===== src/rtl/vending_pkg.sv =====
// Shared vending definitions: FSM state encoding, error codes and coin values.
package vending_pkg;

  typedef enum logic [2:0] {
    ST_IDLE   = 3'd0,
    ST_CHECK  = 3'd1,
    ST_SELECT = 3'd2,
    ST_EJECT  = 3'd3,
    ST_WAIT   = 3'd4,
    ST_DONE   = 3'd5,
    ST_ERR    = 3'd6
  } state_t;

  localparam logic [1:0] ERR_NONE  = 2'b00;
  localparam logic [1:0] ERR_STOCK = 2'b01;
  localparam logic [1:0] ERR_JAM   = 2'b10;

  localparam int unsigned COIN_BIG_VAL   = 2;
  localparam int unsigned COIN_SMALL_VAL = 1;

endpackage


===== src/rtl/coin_stock_counter.sv =====
// Hopper stock counter: saturating reload plus single-coin decrement in the same cycle.
module coin_stock_counter #(
  parameter int unsigned CNT_W = 8
) (
  input  logic             clk,
  input  logic             rst,
  input  logic             load,
  input  logic [CNT_W-1:0] qty,
  input  logic             dec,
  output logic [CNT_W-1:0] stock
);

  localparam int unsigned SUM_W = CNT_W + 1;

  logic [SUM_W-1:0] sum_c;
  logic [SUM_W-1:0] next_c;

  // One extra bit catches reload overflow; decrement applied before saturating.
  always_comb begin
    sum_c  = {1'b0, stock} + (load ? {1'b0, qty} : '0);
    next_c = sum_c;
    if (dec && (sum_c != '0)) begin
      next_c = sum_c - SUM_W'(1);
    end
  end

  // Stock register, cleared on reset, clamped at all-ones.
  always_ff @(posedge clk) begin
    if (!rst) begin
      stock <= '0;
    end else begin
      stock <= next_c[CNT_W] ? '1 : next_c[CNT_W-1:0];
    end
  end

endmodule


===== src/rtl/change_dispenser.sv =====
// Change payout controller: stock check, BIG-first coin selection, sensor-confirmed ejection with jam timeout.
module change_dispenser
  import vending_pkg::*;
#(
  parameter int unsigned AMT_W     = 6,
  parameter int unsigned CNT_W     = 8,
  parameter int unsigned EJECT_LEN = 4,
  parameter int unsigned TIMEOUT   = 1000
) (
  input  logic             clk,
  input  logic             rst,
  input  logic             req,
  input  logic [AMT_W-1:0] amount,
  output logic             ready,
  output logic             eject_big,
  output logic             eject_small,
  input  logic             coin_sensed,
  input  logic             load_big,
  input  logic             load_small,
  input  logic [CNT_W-1:0] load_qty,
  output logic [CNT_W-1:0] stock_big,
  output logic [CNT_W-1:0] stock_small,
  output logic [AMT_W-1:0] paid,
  output logic             done,
  output logic             err,
  output logic [1:0]       err_code
);

  localparam int unsigned TCNT_W = $clog2(TIMEOUT + 1);
  localparam int unsigned CAP_W  = AMT_W + CNT_W + 1;

  state_t            state;
  logic [AMT_W-1:0]  rem;
  logic              use_big;
  logic [TCNT_W-1:0] tcnt;

  logic              coin_event_c;
  logic              dec_big_c;
  logic              dec_small_c;
  logic              pick_big_c;
  logic              stock_fail_c;
  logic [AMT_W-1:0]  coin_val_c;
  logic [CAP_W-1:0]  cap_c;

  // Coin confirmation, selection and stock-sufficiency decode.
  always_comb begin
    coin_event_c = coin_sensed && ((state == ST_EJECT) || (state == ST_WAIT));
    dec_big_c    = coin_event_c && use_big;
    dec_small_c  = coin_event_c && !use_big;
    coin_val_c   = use_big ? AMT_W'(COIN_BIG_VAL) : AMT_W'(COIN_SMALL_VAL);
    pick_big_c   = (rem >= AMT_W'(COIN_BIG_VAL)) && (stock_big != '0);
    cap_c        = (CAP_W'(stock_big) << 1) + CAP_W'(stock_small);
    stock_fail_c = (CAP_W'(rem) > cap_c) || (rem[0] && (stock_small == '0));
  end

  coin_stock_counter #(.CNT_W(CNT_W)) u_big_stock (
    .clk   (clk),
    .rst   (rst),
    .load  (load_big),
    .qty   (load_qty),
    .dec   (dec_big_c),
    .stock (stock_big)
  );

  coin_stock_counter #(.CNT_W(CNT_W)) u_small_stock (
    .clk   (clk),
    .rst   (rst),
    .load  (load_small),
    .qty   (load_qty),
    .dec   (dec_small_c),
    .stock (stock_small)
  );

  // Payout FSM with registered handshake, motor and status outputs.
  always_ff @(posedge clk) begin
    if (!rst) begin
      state       <= ST_IDLE;
      ready       <= 1'b1;
      eject_big   <= 1'b0;
      eject_small <= 1'b0;
      done        <= 1'b0;
      err         <= 1'b0;
      err_code    <= ERR_NONE;
      paid        <= '0;
      rem         <= '0;
      use_big     <= 1'b0;
      tcnt        <= '0;
    end else begin
      done <= 1'b0;
      err  <= 1'b0;
      case (state)
        ST_IDLE: begin
          if (req && ready) begin
            rem      <= amount;
            paid     <= '0;
            err_code <= ERR_NONE;
            ready    <= 1'b0;
            state    <= ST_CHECK;
          end
        end
        ST_CHECK: begin
          if (stock_fail_c) begin
            err_code <= ERR_STOCK;
            state    <= ST_ERR;
          end else begin
            state <= ST_SELECT;
          end
        end
        ST_SELECT: begin
          if (rem == '0) begin
            state <= ST_DONE;
          end else begin
            use_big     <= pick_big_c;
            eject_big   <= pick_big_c;
            eject_small <= !pick_big_c;
            tcnt        <= '0;
            state       <= ST_EJECT;
          end
        end
        ST_EJECT, ST_WAIT: begin
          if (coin_event_c) begin
            rem         <= rem - coin_val_c;
            paid        <= paid + coin_val_c;
            eject_big   <= 1'b0;
            eject_small <= 1'b0;
            state       <= ST_SELECT;
          end else if (tcnt == TCNT_W'(TIMEOUT - 1)) begin
            eject_big   <= 1'b0;
            eject_small <= 1'b0;
            err_code    <= ERR_JAM;
            state       <= ST_ERR;
          end else begin
            tcnt <= tcnt + TCNT_W'(1);
            if ((state == ST_EJECT) && (tcnt == TCNT_W'(EJECT_LEN - 1))) begin
              eject_big   <= 1'b0;
              eject_small <= 1'b0;
              state       <= ST_WAIT;
            end
          end
        end
        ST_DONE: begin
          done  <= 1'b1;
          ready <= 1'b1;
          state <= ST_IDLE;
        end
        ST_ERR: begin
          err   <= 1'b1;
          ready <= 1'b1;
          state <= ST_IDLE;
        end
        default: begin
          state <= ST_IDLE;
        end
      endcase
    end
  end

endmodule


===== config.mk =====
export PLATFORM = ihp-sg13g2
export DESIGN_NAME = change_dispenser
export DESIGN_NICKNAME = d
export VERILOG_FILES = /design/src/rtl/vending_pkg.sv /design/src/rtl/coin_stock_counter.sv /design/src/rtl/change_dispenser.sv
export SDC_FILE = /design/constraint.sdc
export NUM_CORES = 1
export LEC_CHECK = 0
export ABC_AREA = 1
export BUFFER_PORTS_ARGS = -buffer_cell sg13g2_buf_2
export CORE_ASPECT_RATIO = 1.2
export CORE_UTILIZATION = 64
export CTS_CLUSTER_SIZE = 5
export DETAILED_ROUTE_END_ITERATION = 10
export PLACE_DENSITY = 0.84
export SLEW_MARGIN = 10
export SYNTH_ARGS = -nofsm -noshare
export SYNTH_HDL_FRONTEND = slang
export SYNTH_SLANG_ARGS = --single-unit

===== constraint.sdc =====
create_clock -name clk -period 2.5 [get_ports clk]
set_clock_uncertainty 0.05 [all_clocks]
set_input_delay 0.375 -clock clk [delete_from_list [all_inputs] [get_ports clk]]
set_output_delay 0.375 -clock clk [all_outputs]
set_load 0.02 [all_outputs]

===== ihp-sg13g2_excerpts/config.mk =====
# From ihp-sg13g2/config.mk (excerpt)
# A value set with ?= is a default, which the design's own settings replace.
export DONT_USE_CELLS += \
sg13g2_lgcp_1 \
sg13g2_sighold \
sg13g2_slgcp_1 \
sg13g2_dfrbp_2
export CORE_MARGIN ?= 17.5
export PLACE_DENSITY ?= 0.65
export MIN_ROUTING_LAYER    ?= Metal2
export MAX_ROUTING_LAYER    ?= Metal5

===== ihp-sg13g2_excerpts/tech.lef =====
# From ihp-sg13g2/lef/sg13g2_tech.lef (excerpt)
LAYER Metal1
  TYPE ROUTING ;
  DIRECTION HORIZONTAL ;
  PITCH 0.42 ;
  WIDTH 0.16 ;
END Metal1
LAYER Metal2
  TYPE ROUTING ;
  DIRECTION VERTICAL ;
  PITCH 0.48 ;
  WIDTH 0.20 ;
END Metal2
LAYER Metal3
  TYPE ROUTING ;
  DIRECTION HORIZONTAL ;
  PITCH 0.42 ;
  WIDTH 0.20 ;
END Metal3
LAYER Metal4
  TYPE ROUTING ;
  DIRECTION VERTICAL ;
  PITCH 0.48 ;
  WIDTH 0.20 ;
END Metal4
LAYER Metal5
  TYPE ROUTING ;
  DIRECTION HORIZONTAL ;
  PITCH 0.42 ;
  WIDTH 0.20 ;
END Metal5
# From ihp-sg13g2/lef/sg13g2_stdcell.lef (excerpt)
SITE CoreSite
  CLASS CORE ;
  SIZE 0.48 BY 3.78 ;
END CoreSite

===== ihp-sg13g2_excerpts/setRC.tcl =====
# From ihp-sg13g2/setRC.tcl (excerpt)
# Resistance in kohm and capacitance in pF, per um of wire. Final timing uses extracted values instead.
set_layer_rc -layer Metal2 -resistance 2.53519E-03 -capacitance 1.69121E-04
set_layer_rc -layer Metal3 -resistance 1.54329E-03 -capacitance 1.82832E-04
set_layer_rc -layer Metal4 -resistance 6.31424E-04 -capacitance 1.66454E-04
set_layer_rc -layer Metal5 -resistance 6.84051E-04 -capacitance 8.57431E-05
set_wire_rc -signal -resistance 2.07259E-03 -capacitance 1.73072E-04
set_wire_rc -clock -resistance 2.48603E-03 -capacitance 1.44812E-04

===== ihp-sg13g2_excerpts/cells.lib =====
/* Excerpt of the cell library that the flow read, with its values unchanged. Cells: for some kinds
   of gate, the type with the most total area after synthesis of the first run. Some cells of the
   worst setup path after layout of the first run are included. Some of that path's arcs have their
   delay table, in full. Further tables are examples, with their first few index points only.
   Everything else is left out. */
/* ihp-sg13g2/lib/sg13g2_stdcell_typ_1p20V_25C.lib */
library (sg13g2_stdcell_typ_1p20V_25C) {
  delay_model : table_lookup;
  capacitive_load_unit (1,pf);
  leakage_power_unit : "1pW";
  time_unit : "1ns";
  voltage_unit : "1V";
  nom_temperature : 25;
  nom_voltage : 1.2;
  operating_conditions (sg13g2_stdcell_typ_1p20V_25C) {
    process : 1;
    temperature : 25;
    voltage : 1.2;
  }
  power_lut_template (POWER_7x7ds1) {
    variable_1 : input_transition_time;
    variable_2 : total_output_net_capacitance;
  }
  lu_table_template (TIMING_DELAY_7x7ds1) {
    variable_1 : input_net_transition;
    variable_2 : total_output_net_capacitance;
  }
  power_lut_template (passive_POWER_7x1ds1) {
    variable_1 : input_transition_time;
  }
  cell (sg13g2_a21oi_1) {
    area : 9.072;
    cell_leakage_power : 114.477;
    pin (Y) {
      direction : "output";
      function : "!((A1*A2)+B1)";
    }
    pin (A1) {
      direction : "input";
      capacitance : 0.00301392;
      rise_capacitance : 0.00298592;
      fall_capacitance : 0.00304192;
    }
    pin (A2) {
      direction : "input";
      capacitance : 0.00304949;
      rise_capacitance : 0.00309582;
      fall_capacitance : 0.00300316;
    }
    pin (B1) {
      direction : "input";
      capacitance : 0.00287829;
      rise_capacitance : 0.0029488;
      fall_capacitance : 0.00280779;
    }
  }
  cell (sg13g2_buf_1) {
    area : 7.2576;
    pin (X) {
      direction : "output";
      function : "A";
      timing () {
        related_pin : "A";
        timing_sense : positive_unate;
        timing_type : combinational;
        cell_fall (TIMING_DELAY_7x7ds1) {
          index_1 ("0.0186, 0.0966, 0.174, 0.3294, 0.6408, 1.263, 2.5074");
          index_2 ("0.001, 0.0234, 0.039, 0.0648, 0.108, 0.18, 0.3");
          values ( \
            "0.0526983, 0.107891, 0.142774, 0.200168, 0.296146, 0.455843, 0.722237", \
            "0.0854813, 0.142136, 0.177085, 0.234525, 0.330515, 0.491617, 0.756459", \
            "0.105421, 0.163464, 0.198522, 0.256115, 0.352066, 0.511884, 0.778005", \
            "0.132725, 0.194589, 0.229552, 0.287209, 0.383192, 0.54323, 0.809102", \
            "0.16867, 0.237272, 0.27227, 0.32979, 0.425438, 0.585066, 0.851331", \
            "0.212305, 0.292907, 0.329177, 0.387075, 0.482603, 0.641712, 0.908017", \
            "0.262584, 0.362418, 0.402889, 0.463657, 0.559591, 0.719389, 0.985341" \
          );
        }
      }
    }
    pin (A) {
      direction : "input";
      capacitance : 0.00226339;
      rise_capacitance : 0.00229273;
      fall_capacitance : 0.00223405;
    }
  }
  cell (sg13g2_dfrbpq_1) {
    area : 48.9888;
    cell_leakage_power : 510.516;
    pin (Q) {
      direction : "output";
      function : "IQ";
    }
    pin (CLK) {
      direction : "input";
      capacitance : 0.00276968;
      rise_capacitance : 0.00296935;
      fall_capacitance : 0.00253673;
      internal_power () {
        rise_power (passive_POWER_7x1ds1) {
          index_1 ("0.0186, 0.0966, 0.174");
          values ( \
            "0.0110468, 0.0106605, 0.0106869" \
          );
        }
      }
    }
    pin (D) {
      direction : "input";
      capacitance : 0.00141962;
      rise_capacitance : 0.00140953;
      fall_capacitance : 0.00142972;
    }
    pin (RESET_B) {
      direction : "input";
      capacitance : 0.00508666;
      rise_capacitance : 0.00509659;
      fall_capacitance : 0.00507838;
    }
    ff (IQ,IQN) {
      clear : "RESET_B'";
      clocked_on : "CLK";
      next_state : "D";
    }
  }
  cell (sg13g2_inv_1) {
    area : 5.4432;
    cell_leakage_power : 63.0032;
    pin (Y) {
      direction : "output";
      function : "!(A)";
    }
    pin (A) {
      direction : "input";
      capacitance : 0.00286745;
      rise_capacitance : 0.0029192;
      fall_capacitance : 0.00281571;
    }
  }
  cell (sg13g2_nand2_1) {
    area : 7.2576;
    cell_leakage_power : 81.2456;
    pin (Y) {
      direction : "output";
      function : "!(A*B)";
      internal_power () {
        related_pin : "B";
        rise_power (POWER_7x7ds1) {
          index_1 ("0.0186, 0.0966, 0.174");
          index_2 ("0.001, 0.0234, 0.039");
          values ( \
            "0.00191815, 0.00206323, 0.00203896", \
            "0.00176814, 0.00192937, 0.00193448", \
            "0.00188254, 0.00186873, 0.00190522" \
          );
        }
      }
    }
    pin (A) {
      direction : "input";
      capacitance : 0.00288593;
      rise_capacitance : 0.00292764;
      fall_capacitance : 0.00284422;
    }
    pin (B) {
      direction : "input";
      capacitance : 0.00297812;
      rise_capacitance : 0.00309603;
      fall_capacitance : 0.0028602;
    }
  }
  cell (sg13g2_nand2_2) {
    area : 10.8864;
    pin (Y) {
      direction : "output";
      function : "!(A*B)";
      timing () {
        related_pin : "A";
        timing_sense : negative_unate;
        timing_type : combinational;
        cell_fall (TIMING_DELAY_7x7ds1) {
          index_1 ("0.0186, 0.0966, 0.174, 0.3294, 0.6408, 1.263, 2.5074");
          index_2 ("0.001, 0.0468, 0.078, 0.1296, 0.216, 0.36, 0.6");
          values ( \
            "0.027759, 0.128487, 0.194985, 0.3049, 0.488909, 0.795165, 1.30555", \
            "0.0486642, 0.169885, 0.237191, 0.347275, 0.531201, 0.837848, 1.34838", \
            "0.0604594, 0.205843, 0.277278, 0.388975, 0.572965, 0.879277, 1.39052", \
            "0.0763355, 0.262417, 0.345925, 0.467489, 0.655471, 0.962134, 1.4726", \
            "0.099341, 0.346731, 0.452737, 0.598365, 0.809961, 1.12933, 1.64114", \
            "0.131764, 0.467953, 0.607116, 0.796369, 1.05556, 1.42464, 1.97195", \
            "0.178595, 0.631576, 0.82412, 1.07624, 1.41814, 1.88283, 2.53313" \
          );
        }
      }
    }
    pin (A) {
      direction : "input";
      capacitance : 0.00559162;
      rise_capacitance : 0.00568422;
      fall_capacitance : 0.00549903;
    }
    pin (B) {
      direction : "input";
      capacitance : 0.00571313;
      rise_capacitance : 0.00595231;
      fall_capacitance : 0.00547395;
    }
  }
  cell (sg13g2_nor2b_1) {
    area : 9.072;
    cell_leakage_power : 130.258;
    pin (Y) {
      direction : "output";
      function : "!(A+!B_N)";
    }
    pin (A) {
      direction : "input";
      capacitance : 0.00292348;
      rise_capacitance : 0.00299738;
      fall_capacitance : 0.00284958;
    }
    pin (B_N) {
      direction : "input";
      capacitance : 0.00226593;
      rise_capacitance : 0.00229613;
      fall_capacitance : 0.00223574;
    }
  }
  cell (sg13g2_nor2b_2) {
    area : 12.7008;
    pin (Y) {
      direction : "output";
      function : "!(A+!B_N)";
      timing () {
        related_pin : "B_N";
        timing_sense : positive_unate;
        timing_type : combinational;
        cell_rise (TIMING_DELAY_7x7ds1) {
          index_1 ("0.0186, 0.0966, 0.174, 0.3294, 0.6408, 1.263, 2.5074");
          index_2 ("0.001, 0.0468, 0.078, 0.1296, 0.216, 0.36, 0.6");
          values ( \
            "0.0785573, 0.213982, 0.30378, 0.452294, 0.700361, 1.11411, 1.80351", \
            "0.116584, 0.252127, 0.34221, 0.490906, 0.739416, 1.15316, 1.84362", \
            "0.14183, 0.278166, 0.368214, 0.51686, 0.765546, 1.17908, 1.86885", \
            "0.178896, 0.316831, 0.406917, 0.555457, 0.803968, 1.21797, 1.90772", \
            "0.230183, 0.372619, 0.462722, 0.611102, 0.859727, 1.27363, 1.96328", \
            "0.299348, 0.451771, 0.541562, 0.690273, 0.938432, 1.35275, 2.04218", \
            "0.39223, 0.563752, 0.653312, 0.801278, 1.05065, 1.46385, 2.15312" \
          );
        }
      }
    }
    pin (A) {
      direction : "input";
      capacitance : 0.00567165;
      rise_capacitance : 0.00582798;
      fall_capacitance : 0.00551533;
    }
    pin (B_N) {
      direction : "input";
      capacitance : 0.00268047;
      rise_capacitance : 0.00272502;
      fall_capacitance : 0.00263592;
    }
  }
}

# Use of the excerpt's cells after synthesis of the first run
# cell count area_um2
set synth_cells_by_type {}
lappend synth_cells_by_type {dfrbpq_1 49 2400.5}
lappend synth_cells_by_type {nand2_1 69 500.8}
lappend synth_cells_by_type {a21oi_1 51 462.7}
lappend synth_cells_by_type {nor2b_1 38 344.7}
lappend synth_cells_by_type {inv_1 51 277.6}
lappend synth_cells_by_type {nand2_2 25 272.2}
lappend synth_cells_by_type {nor2b_2 10 127.0}
lappend synth_cells_by_type {buf_1 7 50.8}
lappend synth_cells_by_type {{other types (21)} 199 2015.8}
lappend synth_cells_by_type {{all cells} 499 6452.0}

# Cell delays on the worst setup path of the routed design of the first run
# Extracted parasitics: loads include the wires, and delays are computed at the effective capacitance, not at the whole load.
dict set report layout_launch {
  path_kind {reg2reg}
  launch_clock_arrival_ns 0.2343
}
# cell arc edges input_wire_delay_ns input_transition_ns fanout output_load_pF cell_delay_ns
set layout_path_arcs {}
lappend layout_path_arcs {dfrbpq_1 CLK->Q rise->rise 0.0000 0.0491 6 0.0471 0.3013}
lappend layout_path_arcs {nand3_1 C->Y rise->fall 0.0015 0.1957 2 0.0136 0.1892}
lappend layout_path_arcs {o21ai_1 A1->Y fall->rise 0.0001 0.1423 2 0.0111 0.1811}
lappend layout_path_arcs {xor2_1 B->X rise->fall 0.0001 0.1468 2 0.0122 0.1403}
lappend layout_path_arcs {nor2_2 A->Y fall->rise 0.0002 0.1056 3 0.0114 0.0992}
lappend layout_path_arcs {nor2b_2 B_N->Y rise->rise 0.0001 0.0695 3 0.0109 0.1327}
lappend layout_path_arcs {nor2b_2 B_N->Y rise->rise 0.0001 0.0718 3 0.0162 0.1493}
lappend layout_path_arcs {nand2_2 B->Y rise->fall 0.0003 0.0909 2 0.0126 0.0839}
lappend layout_path_arcs {a21oi_2 B1->Y fall->rise 0.0002 0.0671 4 0.0161 0.1033}
lappend layout_path_arcs {nand4_1 A->Y rise->fall 0.0002 0.0951 1 0.0038 0.1058}
lappend layout_path_arcs {buf_1 A->X fall->fall 0.0000 0.0881 8 0.0348 0.1636}
lappend layout_path_arcs {nand2_2 A->Y fall->rise 0.0004 0.1134 7 0.0332 0.1081}
lappend layout_path_arcs {nand2_2 A->Y rise->fall 0.0002 0.0926 1 0.0034 0.0540}
lappend layout_path_arcs {nor2b_1 B_N->Y fall->fall 0.0000 0.0393 1 0.0059 0.0798}
lappend layout_path_arcs {nor2_2 B->Y fall->rise 0.0000 0.0320 1 0.0034 0.0421}
dict set report layout_path_end {
  arrival_time_ns 2.1714
  t_required_ns 2.5686
  slack_ns 0.3972
}

==> impl_metrics.yaml, run 1 <==
floorplanning:
  die_h_um: 145
  dieArea_sq_um: 18400
  nWellTaps: 0
  num_io_pins: 49
  core_area_sq_um: 9650
  start_util: 0.668
  rows: 28
  die_w_um: 127
clock_network:
  clock_latency_ns: 0.24
  cts_hold_buffers: 0
  clk_path_buf_depth: 2
  cts_setup_buffers: 0
  clockRootBuffer: "buf_4"
  cts_tree: "done"
  cts-resized-gates: 0
  clkSinkCount: 49
  path_clk_slew_ns: 0.05
  h-tree-depth: 3
  numCtsBuffers: 9
cells_and_area:
  antenna_cells: 0
  syn2layout_area_growth_pct: 13.9
  post-route-util: 0.761
  final_nets: 627
  final_layout_size_suffix_gt1_frac: 0.165
  final.fill_count: 496
drt:
  dr.pass1.iters: 5
  ant_nets: 0
  drc: 0
  wl_um: 12000
  vias: 3485
  vias_per_cell: 5.69
  drtIter0Drc: 276
  avgRoutedWirePerCell_um: 19.6
setup_path:
  cp_max_fo: 8
  crit_type: "reg -> reg"
  required_ns: 2.57
  end_kind: "flop"
  critPathLaunchType: "flop"
  arrival_ns: 2.17
sta:
  finalHoldViolations: 0
  post-route-period-util: 0.841
  finalSetupTns_ns: 0
  setup_viol: 0
  slew-limit-headroom: 0.905
  max_freq_mhz: 476
  period_needed_ns: 2.10
  tightest_slew_ns: 0.239
  grt_setup_unrepaired: "false"
  fanout_violations: 0
  holdWs_ns: 0.249
  maxSlewViolCount: 0
synthesis:
  synth_cell_types: 29
  syn_area_sq_um: 6450
  avgSynthCellArea_sq_um: 12.9
  synth-seq-area-share: 0.372
  ys_seq_elements: 49
  netlist_instances: 499
  yosysWarnings: 1
placement:
  portBuffers: 48
  hpwl_um: 9810
  gp_congestion: 0.468
global_route:
  grt_start_max_net_pins: 9
  antenna_found_initial: 0
  grt_overflow_total: 0
  grt_pass1_wl_um: 19900
  grt_use_total: 0.0935
  first_global_vias: 3358
power_and_ir_drop:
  irDropWorstVdd_uv: 4820
  finalPower_mw: 2.64
  cellPowerDensity_nw_per_um2: 359
  power.leakage_nw: 170
hold_path:
  hold_path.class: "reg -> reg"
run_status:
  status: "finished, final reports clean"
job:
  cap_violations: 0
## critical path, stage by stage, from the launching register on
cell and delay [ns]:
dfrbpq_1 0.30, nand3_1 0.19, o21ai_1 0.18, xor2_1 0.14, nor2_2 0.10, nor2b_2 0.13
nor2b_2 0.15, nand2_2 0.08, a21oi_2 0.10, nand4_1 0.11, buf_1 0.16, nand2_2 0.11
nand2_2 0.05, nor2b_1 0.08, nor2_2 0.04
## power breakdown
group          internal (mW)  switching (mW)  total (mW)
logic                  0.384           0.569       0.954
clock network          0.141           0.180       0.322
registers               1.26           0.108        1.36
total                   1.78           0.858        2.64
## final cells by class
| class | count | area (sq um) | area share |
|---|---|---|---|
| Clock inverter | 7 | 38.1 | 0.00518 |
| Tie cell | 49 | 356 | 0.0484 |
| Multi-Input combinational cell | 384 | 3600 | 0.490 |
| Sequential cell | 49 | 2400 | 0.327 |
| Inverter | 52 | 285 | 0.0388 |
| Timing Repair Buffer | 62 | 537 | 0.0731 |
| Clock buffer | 9 | 131 | 0.0178 |
## synth_stat cells
master,instances,area (sq um)
and2_1,4,36.3
buf_1,7,50.8
a21oi_2,2,29.0
nand2_1,69,501
inv_1,51,278
tiehi,1,7.26
nand2b_2,1,14.5
nand3_1,44,399
nor4_1,5,54.4
nor3_1,17,154
nor2b_2,10,127
a21o_1,5,63.5
inv_2,1,7.26
dfrbpq_1,49,2400
nand4_1,5,54.4
nand2_2,25,272
xnor2_1,14,203
xor2_1,11,160
o21ai_1,18,163
nor2_1,42,305
buf_4,4,58.1
a21oi_1,51,463
nor2b_1,38,345
buf_8,2,47.2
or2_1,1,9.07
nor2_2,5,54.4
mux2_1,1,18.1
nand2b_1,10,90.7
a221oi_1,6,87.1
## sequential cells by signal, indices dropped and copies added (netlist names)
signal,flops
done,1
use_big,1
state,3
tcnt,10
err,1
u_big_stock.stock,8
eject_big,1
eject_small,1
err_code,2
rem,6
ready,1
u_small_stock.stock,8
paid,6
## cell families (layout without fill, tap and decap cells)
family          count (synthesis)  count (layout)  share of synthesized area
flops                          49              49                      0.372
compound gates                 82              82                      0.125
mux                             1               1                    0.00281
xor+xnor                       25              25                     0.0562
simple gates                  276             276                      0.375
other cells                     1              49                    0.00112
buf+inv                        65             130                     0.0683
## stage by stage
| stage | cell area (sq um) | setup slack (ns) | instances |
|---|---|---|---|
| 2_1_floorplan | 6800 | 0.626 | 547 |
| 3_3_place_gp | 7180 | 0.306 | 596 |
| 3_5_place_dp | 7180 | 0.285 | 596 |
| 4_1_cts | 7350 | 0.412 | 612 |
| 5_1_grt | 7350 | 0.169 | 612 |
| 6_report | 7350 | 0.397 | 612 |
## layout by cell type (no fill, tap or decap), drive strengths merged
cell type  instances
dfrbpq            49
a21oi             53
nor2              47
or2                1
buf               71
nor3              17
nor4               5
xnor2             14
a221oi             6
o21ai             18
tiehi             49
nand4              5
nand2             94
nor2b             48
a21o               5
and2               4
mux2               1
nand3             44
inv               59
xor2              11
nand2b            11
## final timing paths
| kind | startpoint | end | slack, ns | depth (start not counted) |
|---|---|---|---|---|
| worst min register to register | eject_small | eject_small | 0.25 | 2 |
| worst min-delay path | eject_small | eject_small | 0.25 | 2 |
| worst max-delay path | u_big_stock.stock[0] | u_big_stock.stock[0] | 0.40 | 14 |
| worst max register to register | u_big_stock.stock[0] | u_big_stock.stock[0] | 0.40 | 14 |
## metal layers
layer   routed length (um)  global-route usage
Metal4                 698             0.00301
Metal5                  16                   0
Metal2                6770               0.259
Metal3                4500               0.127
Power figures use the tool's default switching activity.
==> run 2: changes to the inputs <==
Settings changed: CORE_UTILIZATION 64 to 54, PLACE_DENSITY 0.84 to 0.75.
Clock period 2.5 ns to 1.71 ns, I/O delays scaled along.
==> impl_metrics.yaml, run 2 (same netlist as run 1, synthesis figures left out) <==
run_status:
  status: "finished with violations"
  violations: "negative setup slack"
power_and_ir_drop:
  irDropWorstVdd_uv: 15900
  cellPowerDensity_nw_per_um2: 506
  power.leakage_nw: 248
  finalPower_mw: 4.18
setup_path:
  critPathLaunchType: "flop"
  required_ns: 1.78
  crit_type: "reg -> reg"
  cp_max_fo: 7
  end_kind: "flop"
  arrival_ns: 1.94
global_route:
  grt_use_total: 0.0924
  grt_start_max_net_pins: 9
  antenna_found_initial: 0
  grt_pass1_wl_um: 22000
  first_global_vias: 3656
  grt_overflow_total: 0
drt:
  dr.pass1.iters: 5
  drtIter0Drc: 349
  ant_nets: 0
  wl_um: 13800
  avgRoutedWirePerCell_um: 19.4
  vias: 3859
  vias_per_cell: 5.42
  drc: 0
clock_network:
  clk_path_buf_depth: 2
  numCtsBuffers: 9
  clkSinkCount: 49
  clock_latency_ns: 0.24
  cts_hold_buffers: 0
  cts_tree: "done"
  h-tree-depth: 3
  clockRootBuffer: "buf_4"
  path_clk_slew_ns: 0.05
cells_and_area:
  final_cells: 712
  layout_common_cells: "104 x buf_1, 64 x nand2_1, 54 x inv_1, 53 x buf_2, 49 x tiehi"
  syn2layout_area_growth_pct: 28.0
  final_layout_size_suffix_gt1_frac: 0.201
  finish.instance_area_sq_um: 8260
  largest-register: "tcnt"
  final_common_cell: "buf_1"
  largest_reg_flops: 10
  biggestRegsByFlops: "tcnt: 10 flops, u_big_stock.stock: 8 flops, u_small_stock.stock: 8 flops"
  final_nets: 727
  antenna_cells: 0
placement:
  hpwl_um: 10800
  gp_congestion: 0.498
  portBuffers: 48
  dpl_cell_area_sq_um: 7650
  dpl_worst_slack_ns: -0.307
  dp.cells: 659
sta:
  period_needed_ns: 1.87
  setup_ws_ns: -0.160
  post-route-period-util: 1.09
  max_freq_mhz: 535
  setup_viol: 16
  tightest_slew_ns: 0.273
  maxSlewViolCount: 0
  grt_setup_unrepaired: "true"
  finalHoldViolations: 0
  slew-limit-headroom: 0.891
  fanout_violations: 0
  holdWs_ns: 0.191
floorplanning:
  dieArea_sq_um: 20900
  core_area_sq_um: 11600
  start_util: 0.554
  die_h_um: 155
  rows: 31
  die_w_um: 135
  num_io_pins: 49
  nWellTaps: 0
hold_path:
  hold_path.class: "in -> reg"
job:
  cap_violations: 0
## run 2: stage by stage
stage               setup TNS, ns  utilization
floorplan                  -0.133            -
global placement            -2.56        0.657
detailed placement          -3.62        0.657
CTS                        -0.921        0.694
global route                -4.48        0.709
finish                      -1.77        0.709
## run 2: what timing repair did
action | in CTS | in global routing
setup buffers | 32 | 8
pin swaps | 18 | 18
resized for setup | 10 | 30
endpoints found under the setup margin | 16 | 21
## run 2: final timing paths
check	start	to	slack, ns	cells after the start
min reg2reg	eject_small	eject_small	0.25	2
min	rst	rem[2]	0.19	3
max	u_big_stock.stock[0]	u_big_stock.stock[0]	-0.16	18
max reg2reg	u_big_stock.stock[0]	u_big_stock.stock[0]	-0.16	18
## run 2: where the power goes
group          total (mW)  switching [mW]  internal, mW
Sequential           1.98           0.134          1.84
Combinational        1.71           0.966         0.747
Clock               0.488           0.281         0.207
## run 2: cell type report
type / count / area (sq um)
fillers: 590 / 3380
tie cells: 49 / 356
flip-flops and latches: 49 / 2410
clock buffers: 9 / 131
repair buffers: 162 / 1340
clock inverters: 7 / 38.1
inverters: 52 / 292
multi-input cells: 384 / 3700
## run 2: worst max-delay path, cell delays in order, from the launching register on
cell,delay (ns)
dfrbpq_2,0.20
nand3_1,0.11
o21ai_1,0.18
buf_1,0.12
nand2_2,0.05
nand2_2,0.05
nand2_2,0.05
nand2_2,0.04
nand2_2,0.05
nand2_2,0.04
xnor2_1,0.13
nand2_2,0.09
a21oi_2,0.08
nand4_1,0.11
buf_4,0.12
nand2_2,0.09
nand2_2,0.06
nor2b_1,0.08
nor2_2,0.04
## run 2: layer usage
metal | share of wire | GRT usage | vias to the layer above | routed length [um]
Metal4 | 0.065 | 0.00376 | 0 | 892
Metal3 | 0.37 | 0.121 | 132 | 5130
Metal2 | 0.56 | 0.261 | 1683 | 7780
Metal1 | - | - | 2044 | -
Metal5 | 0 | 0 | - | 0
